$ cat src/rtl/shift_sequencer_pkg.sv
// rtl/shift_sequencer_pkg.sv - shared state and op encodings for the shift sequencer
package shift_seq_pkg;

    typedef enum logic [1:0] {
        S_IDLE  = 2'b00,
        S_SHIFT = 2'b01,
        S_DONE  = 2'b10
    } state_t;

    localparam logic [1:0] OP_PASS = 2'b00;
    localparam logic [1:0] OP_LSL  = 2'b01;
    localparam logic [1:0] OP_LSR  = 2'b10;
    localparam logic [1:0] OP_ASR  = 2'b11;

    localparam int DATA_W = 16;

endpackage

$ cat src/rtl/shift_sequencer_if.sv
// rtl/shift_sequencer_if.sv - request/result bundle between control FSM and shift sequencer
// abort is present only when SHIFT_SEQ_ABORT_EN is defined.
interface shift_sequencer_if #(parameter int AMT_W = 4);

    logic             start;
    logic [15:0]      in;
    logic [1:0]       op;
    logic [AMT_W-1:0] amount;
`ifdef SHIFT_SEQ_ABORT_EN
    logic             abort;
`endif
    logic             busy;
    logic             done;
    logic [15:0]      result;

`ifdef SHIFT_SEQ_ABORT_EN
    modport master (output start, in, op, amount, abort, input busy, done, result);
    modport slave  (input start, in, op, amount, abort, output busy, done, result);
`else
    modport master (output start, in, op, amount, input busy, done, result);
    modport slave  (input start, in, op, amount, output busy, done, result);
`endif

endinterface

$ cat src/rtl/shift_sequencer_shifter.sv
// rtl/shift_sequencer_shifter.sv - datapath 1-bit shifter (pass/LSL/LSR/ASR)
module shifter
    import shift_seq_pkg::*;
(
    input  logic [15:0] a,
    input  logic [1:0]  shift,
    output logic [15:0] y
);

    always_comb begin
        y = a;
        case (shift)
            OP_LSL:  y = {a[14:0], 1'b0};
            OP_LSR:  y = {1'b0, a[15:1]};
            OP_ASR:  y = {a[15], a[15:1]};
            default: y = a;
        endcase
    end

endmodule

$ cat src/rtl/shift_sequencer.sv
// rtl/shift_sequencer.sv - multi-cycle shift controller iterating the 1-bit shifter
// Optional abort of an in-flight shift when SHIFT_SEQ_ABORT_EN is defined.
module shift_sequencer
    import shift_seq_pkg::*;
#(
    parameter int AMT_W = 4
) (
    input  logic              clk,
    input  logic              reset,
    shift_sequencer_if.slave  bus
);

    state_t           state;
    logic [15:0]      acc;
    logic [AMT_W-1:0] cnt;
    logic [1:0]       op_r;
    logic [15:0]      shift_y;

    shifter u_shifter (
        .a     (acc),
        .shift (op_r),
        .y     (shift_y)
    );

    // result and done are loaded on the edge that enters S_DONE, so the
    // pulse and the valid result line up in the same cycle.
    always_ff @(posedge clk) begin
        if (reset) begin
            state      <= S_IDLE;
            acc        <= '0;
            cnt        <= '0;
            op_r       <= OP_PASS;
            bus.busy   <= 1'b0;
            bus.done   <= 1'b0;
            bus.result <= '0;
        end else begin
            bus.done <= 1'b0;
            case (state)
                S_IDLE: begin
                    if (bus.start) begin
                        acc      <= bus.in;
                        cnt      <= bus.amount;
                        op_r     <= bus.op;
                        bus.busy <= 1'b1;
                        if (bus.amount == '0 || bus.op == OP_PASS) begin
                            state      <= S_DONE;
                            bus.result <= bus.in;
                            bus.done   <= 1'b1;
                        end else begin
                            state <= S_SHIFT;
                        end
                    end
                end
                S_SHIFT: begin
`ifdef SHIFT_SEQ_ABORT_EN
                    if (bus.abort) begin
                        state    <= S_IDLE;
                        bus.busy <= 1'b0;
                    end else
`endif
                    begin
                        acc <= shift_y;
                        cnt <= cnt - 1'b1;
                        if (cnt == AMT_W'(1)) begin
                            state      <= S_DONE;
                            bus.result <= shift_y;
                            bus.done   <= 1'b1;
                        end
                    end
                end
                S_DONE: begin
                    state    <= S_IDLE;
                    bus.busy <= 1'b0;
                end
                default: begin
                    state    <= S_IDLE;
                    bus.busy <= 1'b0;
                end
            endcase
        end
    end

endmodule

$ cat src/flat_wrapper.sv
// flat-port wrapper written by rule: the top's interface ports become plain ports
module shift_sequencer_flat import shift_seq_pkg::*;
#(
    parameter int AMT_W = 4
)
  (clk, reset, bus_start, bus_in, bus_op, bus_amount, bus_busy, bus_done, bus_result);
  shift_sequencer_if #(.AMT_W(AMT_W)) bus_i ();
  input  logic clk;
  input  logic reset;
  input wire logic [$bits(bus_i.start)-1:0] bus_start;
  input wire logic [$bits(bus_i.in)-1:0] bus_in;
  input wire logic [$bits(bus_i.op)-1:0] bus_op;
  input wire logic [$bits(bus_i.amount)-1:0] bus_amount;
  output wire logic [$bits(bus_i.busy)-1:0] bus_busy;
  output wire logic [$bits(bus_i.done)-1:0] bus_done;
  output wire logic [$bits(bus_i.result)-1:0] bus_result;
  assign bus_i.start = bus_start;
  assign bus_i.in = bus_in;
  assign bus_i.op = bus_op;
  assign bus_i.amount = bus_amount;
  assign bus_busy = bus_i.busy;
  assign bus_done = bus_i.done;
  assign bus_result = bus_i.result;
  shift_sequencer #(.AMT_W(AMT_W)) u_core (.clk(clk), .reset(reset), .bus(bus_i));
endmodule
$ cat config.mk
export PLATFORM = asap7
export DESIGN_NAME = shift_sequencer_flat
export DESIGN_NICKNAME = d
export VERILOG_FILES = /design/src/rtl/shift_sequencer_pkg.sv /design/src/rtl/shift_sequencer_if.sv /design/src/rtl/shift_sequencer_shifter.sv /design/src/rtl/shift_sequencer.sv /design/src/flat_wrapper.sv
export SDC_FILE = /design/constraint.sdc
export NUM_CORES = 1
export LEC_CHECK = 0
export BUFFER_PORTS_ARGS = -buffer_cell BUFx2_ASAP7_75t_R
export CAP_MARGIN = 0
export CELL_PAD_IN_SITES_DETAIL_PLACEMENT = 1
export CELL_PAD_IN_SITES_GLOBAL_PLACEMENT = 1
export CORE_ASPECT_RATIO = 1.25
export CORE_MARGIN = 2
export CORE_UTILIZATION = 40
export CORNER = BC
export DETAILED_ROUTE_END_ITERATION = 8
export HOLD_SLACK_MARGIN = 6.0
export PLACE_DENSITY = 0.76
export SLEW_MARGIN = 20
export SYNTH_ARGS = -nofsm -noshare
export SYNTH_HDL_FRONTEND = slang
export SYNTH_SLANG_ARGS = --single-unit
$ cat constraint.sdc
# times in ps, capacitances in fF
create_clock -name clk -period 205 [get_ports clk]
set_clock_uncertainty 10 [all_clocks]
set_input_delay 51.25 -clock clk [delete_from_list [all_inputs] [get_ports clk]]
set_output_delay 51.25 -clock clk [all_outputs]
set_load 0.5 [all_outputs]
==> impl_metrics.json, run 1 <==
{
  "worstPathCellList": "INVx4 -> AND2x2 -> BUFx6f -> NOR2x1 -> OR4x1 -> NAND2x1",
  "cp_slowest_cell": "DFFHQNx1",
  "worst_slack_ps": 6.221,
  "ctsResizeCount": 0,
  "synth_seq_cells": 42,
  "holdPathEnd": "u_core.op_r[0]",
  "min_path_cells": 2,
  "status": "finished, final reports clean",
  "critPathMaxFanout": 13,
  "synth_nets": 334,
  "startpoint_type": "flop",
  "start_util_pct": 41.84,
  "p_leak_nw": 27.22,
  "insertion_delay_ps": 41,
  "final_common_cell": "BUFx2",
  "slew_headroom_pct": 76.44,
  "place_congestion": 0.5547,
  "grt_max_degree": 33,
  "io_pins": 43,
  "ctsLongestPathBuffers": 2,
  "area_growth_pct": 16.69,
  "reg2regPathDepth": 6,
  "hold_viol": 0,
  "maxCapViolCount": 0,
  "setup_viol": 0,
  "cp-end-kind": "flop",
  "yosysSeqAreaShare_pct": 33.87,
  "port_buffers": 42,
  "ctsHoldBuffers": 0,
  "p_per_area_mw_per_mm2": 20520,
  "drt_first_iter_violations": 107,
  "num-nets-final": 383,
  "worstPathRequired_ps": 227,
  "cts_tree": "done",
  "cts_setup_buffers": 0,
  "route.m3.wl_um": 438,
  "syn_area_per_cell_um2": 0.1170,
  "final_core_utilization_pct": 48.82,
  "path_class": "flop to flop",
  "die_y_um": 14.63,
  "yosysUniqueCellTypes": 23,
  "yosys_warnings": 1,
  "drv_slew": 0,
  "dr_wl_m4_um": 55,
  "place_area_um2": 41.64,
  "wl_m2_um": 315,
  "dr.pass1.iters": 4,
  "cts.sinks": 42,
  "r2r_end": "u_core.bus.result[6]",
  "final_cell_mix": "47 x BUFx2, 42 x DFFHQNx1, 38 x INVx1, 33 x OA211x2, 25 x OA21x2",
  "slowest_delay_ps": 55,
  "worst_pin_slew_ps": 75.38,
  "min_period_over_period_pct": 96.97,
  "grt_setup_unrepaired": "false",
  "drive_gt1_share_pct": 44.97,
  "drc": 0,
  "vias": 2869,
  "hpwlAfterDp_um": 649.4,
  "max_clock_freq_ghz": 5.031,
  "clk_transition_reported_paths_ps": 29,
  "hold_class": "input port to flop",
  "worstPathArrival_ps": 221,
  "clockRootBuffer": "BUFx2",
  "design_area_um2": 42.19,
  "insertedDiodeCount": 0,
  "max-vdd-ir-drop_mv": 4.728,
  "wl_um": 853,
  "syn_area_um2": 36.16,
  "cts-htree-levels": 2,
  "row_count": 38,
  "min_from": "bus_op[0]",
  "layout_min_cycle_time_ps": 198.8,
  "drtAntennaViolNets": 0,
  "r2r_start": "u_core.state[0]",
  "die-area_um2": 182.9,
  "grt_pass1_vias": 2887,
  "pre_cts_ws_ps": -3.334,
  "r2r_slack_ps": 6,
  "drt-vias-per-instance": 6.611,
  "globalRouteOverflowTotal": 0,
  "core_area_um2": 86.43,
  "synth_cells": 309,
  "routedWlPerCell_um": 1.965,
  "grt_first_pass_wirelength_um": 1348,
  "grtUsageTotal_pct": 5.720,
  "numCtsBuffers": 5,
  "die_x_um": 12.50
}
layer usage:
layer	global-route usage, %	share of wire (%)
M2	10.87	37
M3	12.58	51
M4	1.883	6.4
M5	2.294	5.0
M6	0	0
M7	0	0
critical path: cells and delay by family, from the launching register on:
family | cells | cell delay (ps)
buffers and inverters | 2 | 38
DFF | 1 | 55
and+or+nand+nor | 4 | 81
final cells by class:
class                      instances  area [µm²]
fill                             660       44.24
timing repair buffer              64       5.336
clock inverter                     1     0.07290
inverter                          39       1.750
sequential                        42       12.25
multi-input combinational        206       20.09
clock buffer                       6      0.4811
tap                               76       2.216
synthesized netlist by cell type:
cell	n	share of area (%)
BUFx2	14	2.8
OR2x2	6	1.5
AO21x1	9	2.2
OR5x1	1	0.32
OR4x1	16	4.5
DFFHQNx1	42	34
NAND2x1	15	3.6
AO21x2	1	0.28
AND2x2	24	5.8
INVx4	1	0.24
AOI22x1	1	0.40
OA21x2	25	7.1
NOR2x1	17	4.1
AND4x1	4	1.1
OR3x1	18	4.4
AO32x1	1	0.32
BUFx3	2	0.48
OA211x2	33	11
AND3x1	24	5.8
BUFx6f	6	2.4
AOI21x1	9	2.9
INVx1	38	4.6
OAI21x1	2	0.65
logic make-up (layout without fill, tap and decap cells):
family	count (synthesis)	count (layout)	share of synthesized area [%]
buffers and inverters	61	110	10.56
AOI/OAI and AO/OA	81	81	24.44
DFF	42	42	33.87
and+or+nand+nor	125	125	31.13
state kept, by name, indices dropped and copies added, names as in the netlist:
register and count:
u_core.bus.busy 1, u_core.cnt 4, u_core.acc 16, u_core.bus.done 1
u_core.op_r 2, u_core.state 2, u_core.bus.result 16
worst max path at each step:
| stage | start | to | slack (ps) |
|---|---|---|---|
| 2_1_floorplan | bus_amount[3] | u_core.bus.result[14] | 10 |
| 3_3_place_gp | bus_amount[0] | u_core.bus.result[0] | -3 |
| 3_5_place_dp | bus_amount[3] | u_core.bus.result[9] | -3 |
| 4_1_cts | u_core.state[0] | u_core.bus.result[6] | 8 |
| 5_1_grt | u_core.state[0] | u_core.cnt[1] | 0.1 |
| 6_report | u_core.state[0] | u_core.bus.result[6] | 6 |
report_power, final:
| group | internal (mW) | total [mW] | leakage, nW | switching (mW) |
|---|---|---|---|---|
| Clock | 0.0477 | 0.153 | 0.353 | 0.105 |
| Sequential | 0.363 | 0.390 | 6.83 | 0.0274 |
| Combinational | 0.166 | 0.323 | 20.0 | 0.157 |
per-stage QoR:
stage          hold slack (ps)  instances  total power [mW]  setup TNS [ps]
6_report                 18.47        434            0.8658               0
5_1_grt                  16.25        434            0.8940               0
4_1_cts                  17.27        434            0.8710               0
3_5_place_dp             32.42        427            0.7264          -20.93
3_3_place_gp             32.04        427            0.7232          -18.56
2_1_floorplan            30.90        309            0.6611               0
No activity file was read; power rests on OpenSTA's default activity.
==> run 2: changes to the inputs <==
--- a/config.mk
+++ b/config.mk
@@ -11,11 +11,11 @@
 export CELL_PAD_IN_SITES_GLOBAL_PLACEMENT = 1
 export CORE_ASPECT_RATIO = 1.25
 export CORE_MARGIN = 2
-export CORE_UTILIZATION = 40
+export CORE_UTILIZATION = 44
 export CORNER = BC
 export DETAILED_ROUTE_END_ITERATION = 8
 export HOLD_SLACK_MARGIN = 6.0
-export PLACE_DENSITY = 0.76
+export PLACE_DENSITY = 0.82
 export SLEW_MARGIN = 20
 export SYNTH_ARGS = -nofsm -noshare
 export SYNTH_HDL_FRONTEND = slang
==> run 2 against run 1 <==
First-iteration DRC count shrank 7.5%. Setup slack gained 1.9 ps. Sequential cell count unchanged. Fmax is 0.97% higher. Via count shrank 1.1%. Global-route usage is 0.26 points higher. Final cell count fell by 0.46%.
==> impl_metrics.json, run 2 (synthesized netlist as in run 1, its figures left out) <==
{
  "grtUsageTotal_pct": 5.984,
  "drive_gt1_share_pct": 45.56,
  "worst_pin_slew_ps": 66.15,
  "maxCapViolCount": 0,
  "io_pins": 43,
  "p_per_area_mw_per_mm2": 21290,
  "numCtsBuffers": 5,
  "grt_first_pass_wirelength_um": 1353,
  "drtAntennaViolNets": 0,
  "port_buffers": 42,
  "drv_slew": 0,
  "swShare_pct": 31.95,
  "dr_wl_m4_um": 50,
  "final_cell_mix": "48 x BUFx2, 41 x DFFHQNx1, 38 x INVx1, 33 x OA211x2, 25 x OA21x2",
  "num-nets-final": 384,
  "drc": 0,
  "route.m3.wl_um": 426,
  "hold_class": "input port to flop",
  "dr.pass1.iters": 4,
  "wl_um": 835,
  "switchingPower_mw": 0.2865,
  "row_count": 36,
  "layout_min_cycle_time_ps": 196.9,
  "path_class": "flop to flop",
  "hold_viol": 0,
  "p_leak_nw": 27.13,
  "slew_headroom_pct": 79.33,
  "max-vdd-ir-drop_mv": 3.777,
  "dpl.cell_count": 424,
  "slowest_delay_ps": 42,
  "place_area_um2": 41.32,
  "clk_transition_reported_paths_ps": 29,
  "place_congestion": 0.5544,
  "cts_tree": "done",
  "setup_viol": 0,
  "grt_setup_unrepaired": "false",
  "cts-htree-levels": 2,
  "status": "finished, final reports clean",
  "core_area_um2": 78.21,
  "worstPathRequired_ps": 228,
  "design_area_um2": 42.12,
  "final_common_cell": "BUFx2",
  "cp_slowest_cell": "DFFHQNx1",
  "start_util_pct": 46.23,
  "cp-end-kind": "flop",
  "globalRouteOverflowTotal": 0,
  "tns_ps": 0,
  "insertedDiodeCount": 0,
  "fin_cells": 432,
  "worstPathArrival_ps": 219,
  "drt_first_iter_violations": 99,
  "drt-vias-per-instance": 6.567,
  "startpoint_type": "flop",
  "vias": 2837,
  "p_seq_share_pct": 43.4,
  "die-area_um2": 171.1,
  "top_regs": "u_core.acc x16, u_core.bus.result x16, u_core.cnt x4",
  "grt_max_degree": 23,
  "die_y_um": 14.14,
  "pwr-share-clk_pct": 20.9,
  "wl_m2_um": 324,
  "grt_pass1_vias": 2855,
  "routedWlPerCell_um": 1.933,
  "power_frac_comb_pct": 35.7,
  "max_clock_freq_ghz": 5.080,
  "hpwlAfterDp_um": 643.8,
  "die_x_um": 12.11,
  "min_period_over_period_pct": 96.03,
  "area_growth_pct": 16.49,
  "insertion_delay_ps": 40,
  "clockRootBuffer": "BUFx2",
  "hold_ws_ps": 19.15,
  "worstPathCellList": "BUFx3 -> INVx4 -> AND2x2 -> BUFx3 -> OA211x2 -> OA21x2",
  "ctsLongestPathBuffers": 2,
  "cpMostUsedCell": "BUFx3",
  "cts.sinks": 42,
  "internal-power_mw": 0.6102,
  "critPathMaxFanout": 18
}
-- run 2: layout make-up --
type / count / area [µm²]
well taps: 72 / 2.100
repair buffers: 65 / 5.132
fillers: 615 / 36.09
multi-input cells: 206 / 20.09
flip-flops and latches: 42 / 12.26
inverters: 39 / 1.750
clock buffers: 8 / 0.7873
-- run 2: metrics by stage --
step	total power, mW	setup WS [ps]	util, %
CTS	0.8999	5.446	53.84
global placement	0.7192	-6.251	52.83
detailed placement	0.7217	-7.379	52.83
floorplan	0.6611	9.791	-
finish	0.8968	8.136	53.86
global route	0.9247	0.2091	53.86
-- run 2: worst paths after layout --
path / endpoint / from / slack [ps] / depth (start not counted)
setup reg to reg: u_core.acc[1] / u_core.state[0] / 8 / 6
setup / recovery: u_core.acc[1] / u_core.state[0] / 8 / 6
hold / removal: u_core.op_r[0] / bus_op[0] / 19 / 2
hold reg to reg: u_core.bus.result[10] / u_core.bus.result[10] / 34 / 2
-- run 2: repair_timing --
item	4_1_cts	5_1_grt
resized for setup	0	1
setup buffers	0	0
setup endpoints to repair	0	12
hold buffers	0	0
-- run 2: routing by layer --
layer	share of wire (%)	up-vias	global-route usage (%)
M1	-	1167	-
M2	39	1526	12.06
M3	51	114	13.05
M4	6.0	30	1.753
M5	4.0	0	1.992
M6	0	0	0
M7	0	-	0
-- run 2: power by group through the flow --
stage | Combinational (mW) | Sequential [mW] | Clock [mW]
floorplan | 0.263 | 0.398 | 0
CTS | 0.322 | 0.389 | 0.189
global placement | 0.319 | 0.401 | 0
global route | 0.337 | 0.392 | 0.196
detailed placement | 0.321 | 0.401 | 0
finish | 0.320 | 0.389 | 0.188
-- run 2: critical path: cells and delay by family, from the launching register on --
| kind | cells | cell delay, ps |
|---|---|---|
| buffers and inverters | 3 | 60 |
| DFF | 1 | 42 |
| AOI/OAI and AO/OA | 2 | 40 |
| and+or+nand+nor | 1 | 31 |
==> run 3: changes to the inputs <==
--- a/config.mk
+++ b/config.mk
@@ -6,16 +6,15 @@
 export NUM_CORES = 1
 export LEC_CHECK = 0
 export BUFFER_PORTS_ARGS = -buffer_cell BUFx2_ASAP7_75t_R
-export CAP_MARGIN = 0
 export CELL_PAD_IN_SITES_DETAIL_PLACEMENT = 1
 export CELL_PAD_IN_SITES_GLOBAL_PLACEMENT = 1
 export CORE_ASPECT_RATIO = 1.25
 export CORE_MARGIN = 2
-export CORE_UTILIZATION = 44
+export CORE_UTILIZATION = 30
 export CORNER = BC
 export DETAILED_ROUTE_END_ITERATION = 8
 export HOLD_SLACK_MARGIN = 6.0
-export PLACE_DENSITY = 0.82
+export PLACE_DENSITY = 0.61
 export SLEW_MARGIN = 20
 export SYNTH_ARGS = -nofsm -noshare
 export SYNTH_HDL_FRONTEND = slang
==> run 3 against run 2 <==
Setup slack better by 0.11 ps. Sequential cell count stayed put. Critical path depth stayed put. Final cell count is 2.5% higher. Highest routed layer unchanged. Global-route usage is 1.1 points lower. Non-clock buffer count is 3 lower. Largest power group unchanged.
==> impl_metrics.json, run 3 (synthesized netlist as in run 1, its figures left out) <==
{
  "status": "finished, final reports clean",
  "hold_class": "input port to flop",
  "cts_tree": "done",
  "design_area_um2": 42.33,
  "drt_first_iter_violations": 43,
  "maxCapViolCount": 0,
  "cts-htree-levels": 2,
  "numCtsBuffers": 5,
  "top_regs": "u_core.acc x16, u_core.bus.result x16, u_core.cnt x4",
  "internal-power_mw": 0.5970,
  "startpoint_type": "flop",
  "num-nets-final": 381,
  "fill_cells": 762,
  "place_congestion": 0.5177,
  "grt_setup_unrepaired": "false",
  "crit_family": "simple AND/OR/NAND/NOR gates",
  "p_seq_share_pct": 44.5,
  "slew_headroom_pct": 79.21,
  "io_pins": 43,
  "drv_slew": 0,
  "grt_pass1_vias": 2846,
  "globalRouteOverflowTotal": 0,
  "min_path_cells": 2,
  "final_cell_mix": "42 x BUFx2, 42 x DFFHQNx1, 38 x INVx1, 33 x OA211x2, 25 x OA21x2",
  "critPathMaxFanout": 11,
  "dr.pass1.iters": 2,
  "grt_max_degree": 28,
  "path_buf_inv": 1,
  "worstPathArrival_ps": 222,
  "worstPathCellList": "AND2x2 -> NAND2x1 -> AOI21x1 -> BUFx3 -> OR3x1 -> NAND2x1",
  "setup_viol": 0,
  "core_area_um2": 115.5,
  "p_per_area_mw_per_mm2": 20800,
  "p_leak_nw": 26.85,
  "path_class": "flop to flop",
  "swShare_pct": 32.18,
  "clockRootBuffer": "BUFx4",
  "layout_min_cycle_time_ps": 196.8,
  "drive_gt1_share_pct": 44.51,
  "total_power_mw": 0.8803,
  "cts_setup_buffers": 0,
  "max_clock_freq_ghz": 5.083,
  "pre_cts_ws_ps": -6.679,
  "port_buffers": 42,
  "drc": 0,
  "switchingPower_mw": 0.2833,
  "r2r_slack_ps": 8,
  "worst_pin_slew_ps": 66.54,
  "max-vdd-ir-drop_mv": 4.398,
  "drtAntennaViolNets": 0,
  "hpwlAfterDp_um": 676.7,
  "cp_slowest_cell": "DFFHQNx1",
  "die_y_um": 16.27,
  "wl_um": 904,
  "worstPathRequired_ps": 230,
  "cp-end-kind": "flop",
  "die-area_um2": 224.9,
  "r2r_start": "u_core.state[0]",
  "min_from": "reset",
  "drt-vias-per-instance": 6.406,
  "cpMostUsedCell": "NAND2x1",
  "min_period_over_period_pct": 95.98,
  "clk_transition_reported_paths_ps": 18,
  "place_area_um2": 41.70,
  "cts.sinks": 42,
  "grt_first_pass_wirelength_um": 1434,
  "power_frac_comb_pct": 36.2,
  "ctsResizeCount": 0,
  "r2r_end": "u_core.bus.result[5]",
  "ctsHoldBuffers": 0,
  "vias": 2838,
  "die_x_um": 13.82,
  "insertion_delay_ps": 43,
  "start_util_pct": 31.31,
  "ctsLongestPathBuffers": 2,
  "area_growth_pct": 17.06,
  "slowest_delay_ps": 53,
  "hold_viol": 0,
  "grtUsageTotal_pct": 4.924,
  "pwr-share-clk_pct": 19.4,
  "routedWlPerCell_um": 2.041,
  "worst_slack_ps": 8.248,
  "insertedDiodeCount": 0,
  "reg2regPathDepth": 6,
  "holdPathEnd": "u_core.acc[15]",
  "row_count": 44
}
==> run 3: layout make-up <==
cell class	count	area, µm²	share of cell area (%)
inverter	39	1.750	4.134
timing repair buffer	62	5.045	11.92
clock buffer	6	0.6269	1.481
tap	88	2.566	6.063
sequential	42	12.25	28.94
multi-input combinational	206	20.09	47.47
==> run 3: how the worst max path moves through the flow <==
stage | slack (ps) | startpoint | to | cells past startpoint
global placement | -6 | bus_op[1] | u_core.bus.result[4] | 7
floorplan | 10 | bus_amount[3] | u_core.bus.result[14] | 6
global route | 0.4 | u_core.state[1] | u_core.bus.result[5] | 6
finish | 8 | u_core.state[0] | u_core.bus.result[5] | 6
detailed placement | -7 | bus_op[1] | u_core.bus.result[5] | 7
CTS | 7 | u_core.state[0] | u_core.bus.result[5] | 6
==> run 3: per-layer routing <==
| metal | vias up | GRT usage (%) | routed length, µm |
|---|---|---|---|
| M1 | 1159 | - | - |
| M2 | 1536 | 9.766 | 357 |
| M3 | 113 | 10.79 | 462 |
| M4 | 30 | 1.717 | 54 |
| M5 | 0 | 1.372 | 29 |
| M6 | 0 | 0 | 0 |
| M7 | - | 0 | 0 |
==> run 3: power by group through the flow <==
| stage | clock [mW] | combinational (mW) | sequential [mW] |
|---|---|---|---|
| after floorplan | 0 | 0.263 | 0.398 |
| after global placement | 0 | 0.319 | 0.403 |
| after detailed placement | 0 | 0.321 | 0.403 |
| after CTS | 0.175 | 0.322 | 0.392 |
| after global routing | 0.182 | 0.336 | 0.394 |
| final | 0.171 | 0.318 | 0.391 |
==> run 3: per-stage QoR <==
step	TNS, ps	hold WS [ps]	util, %	cells
finish	0	15.32	36.65	443
detailed placement	-79.11	32.25	36.11	437
CTS	0	14.64	36.65	443
global route	0	15.11	36.65	443
global placement	-72.55	32.62	36.11	437
floorplan	0	30.90	-	309
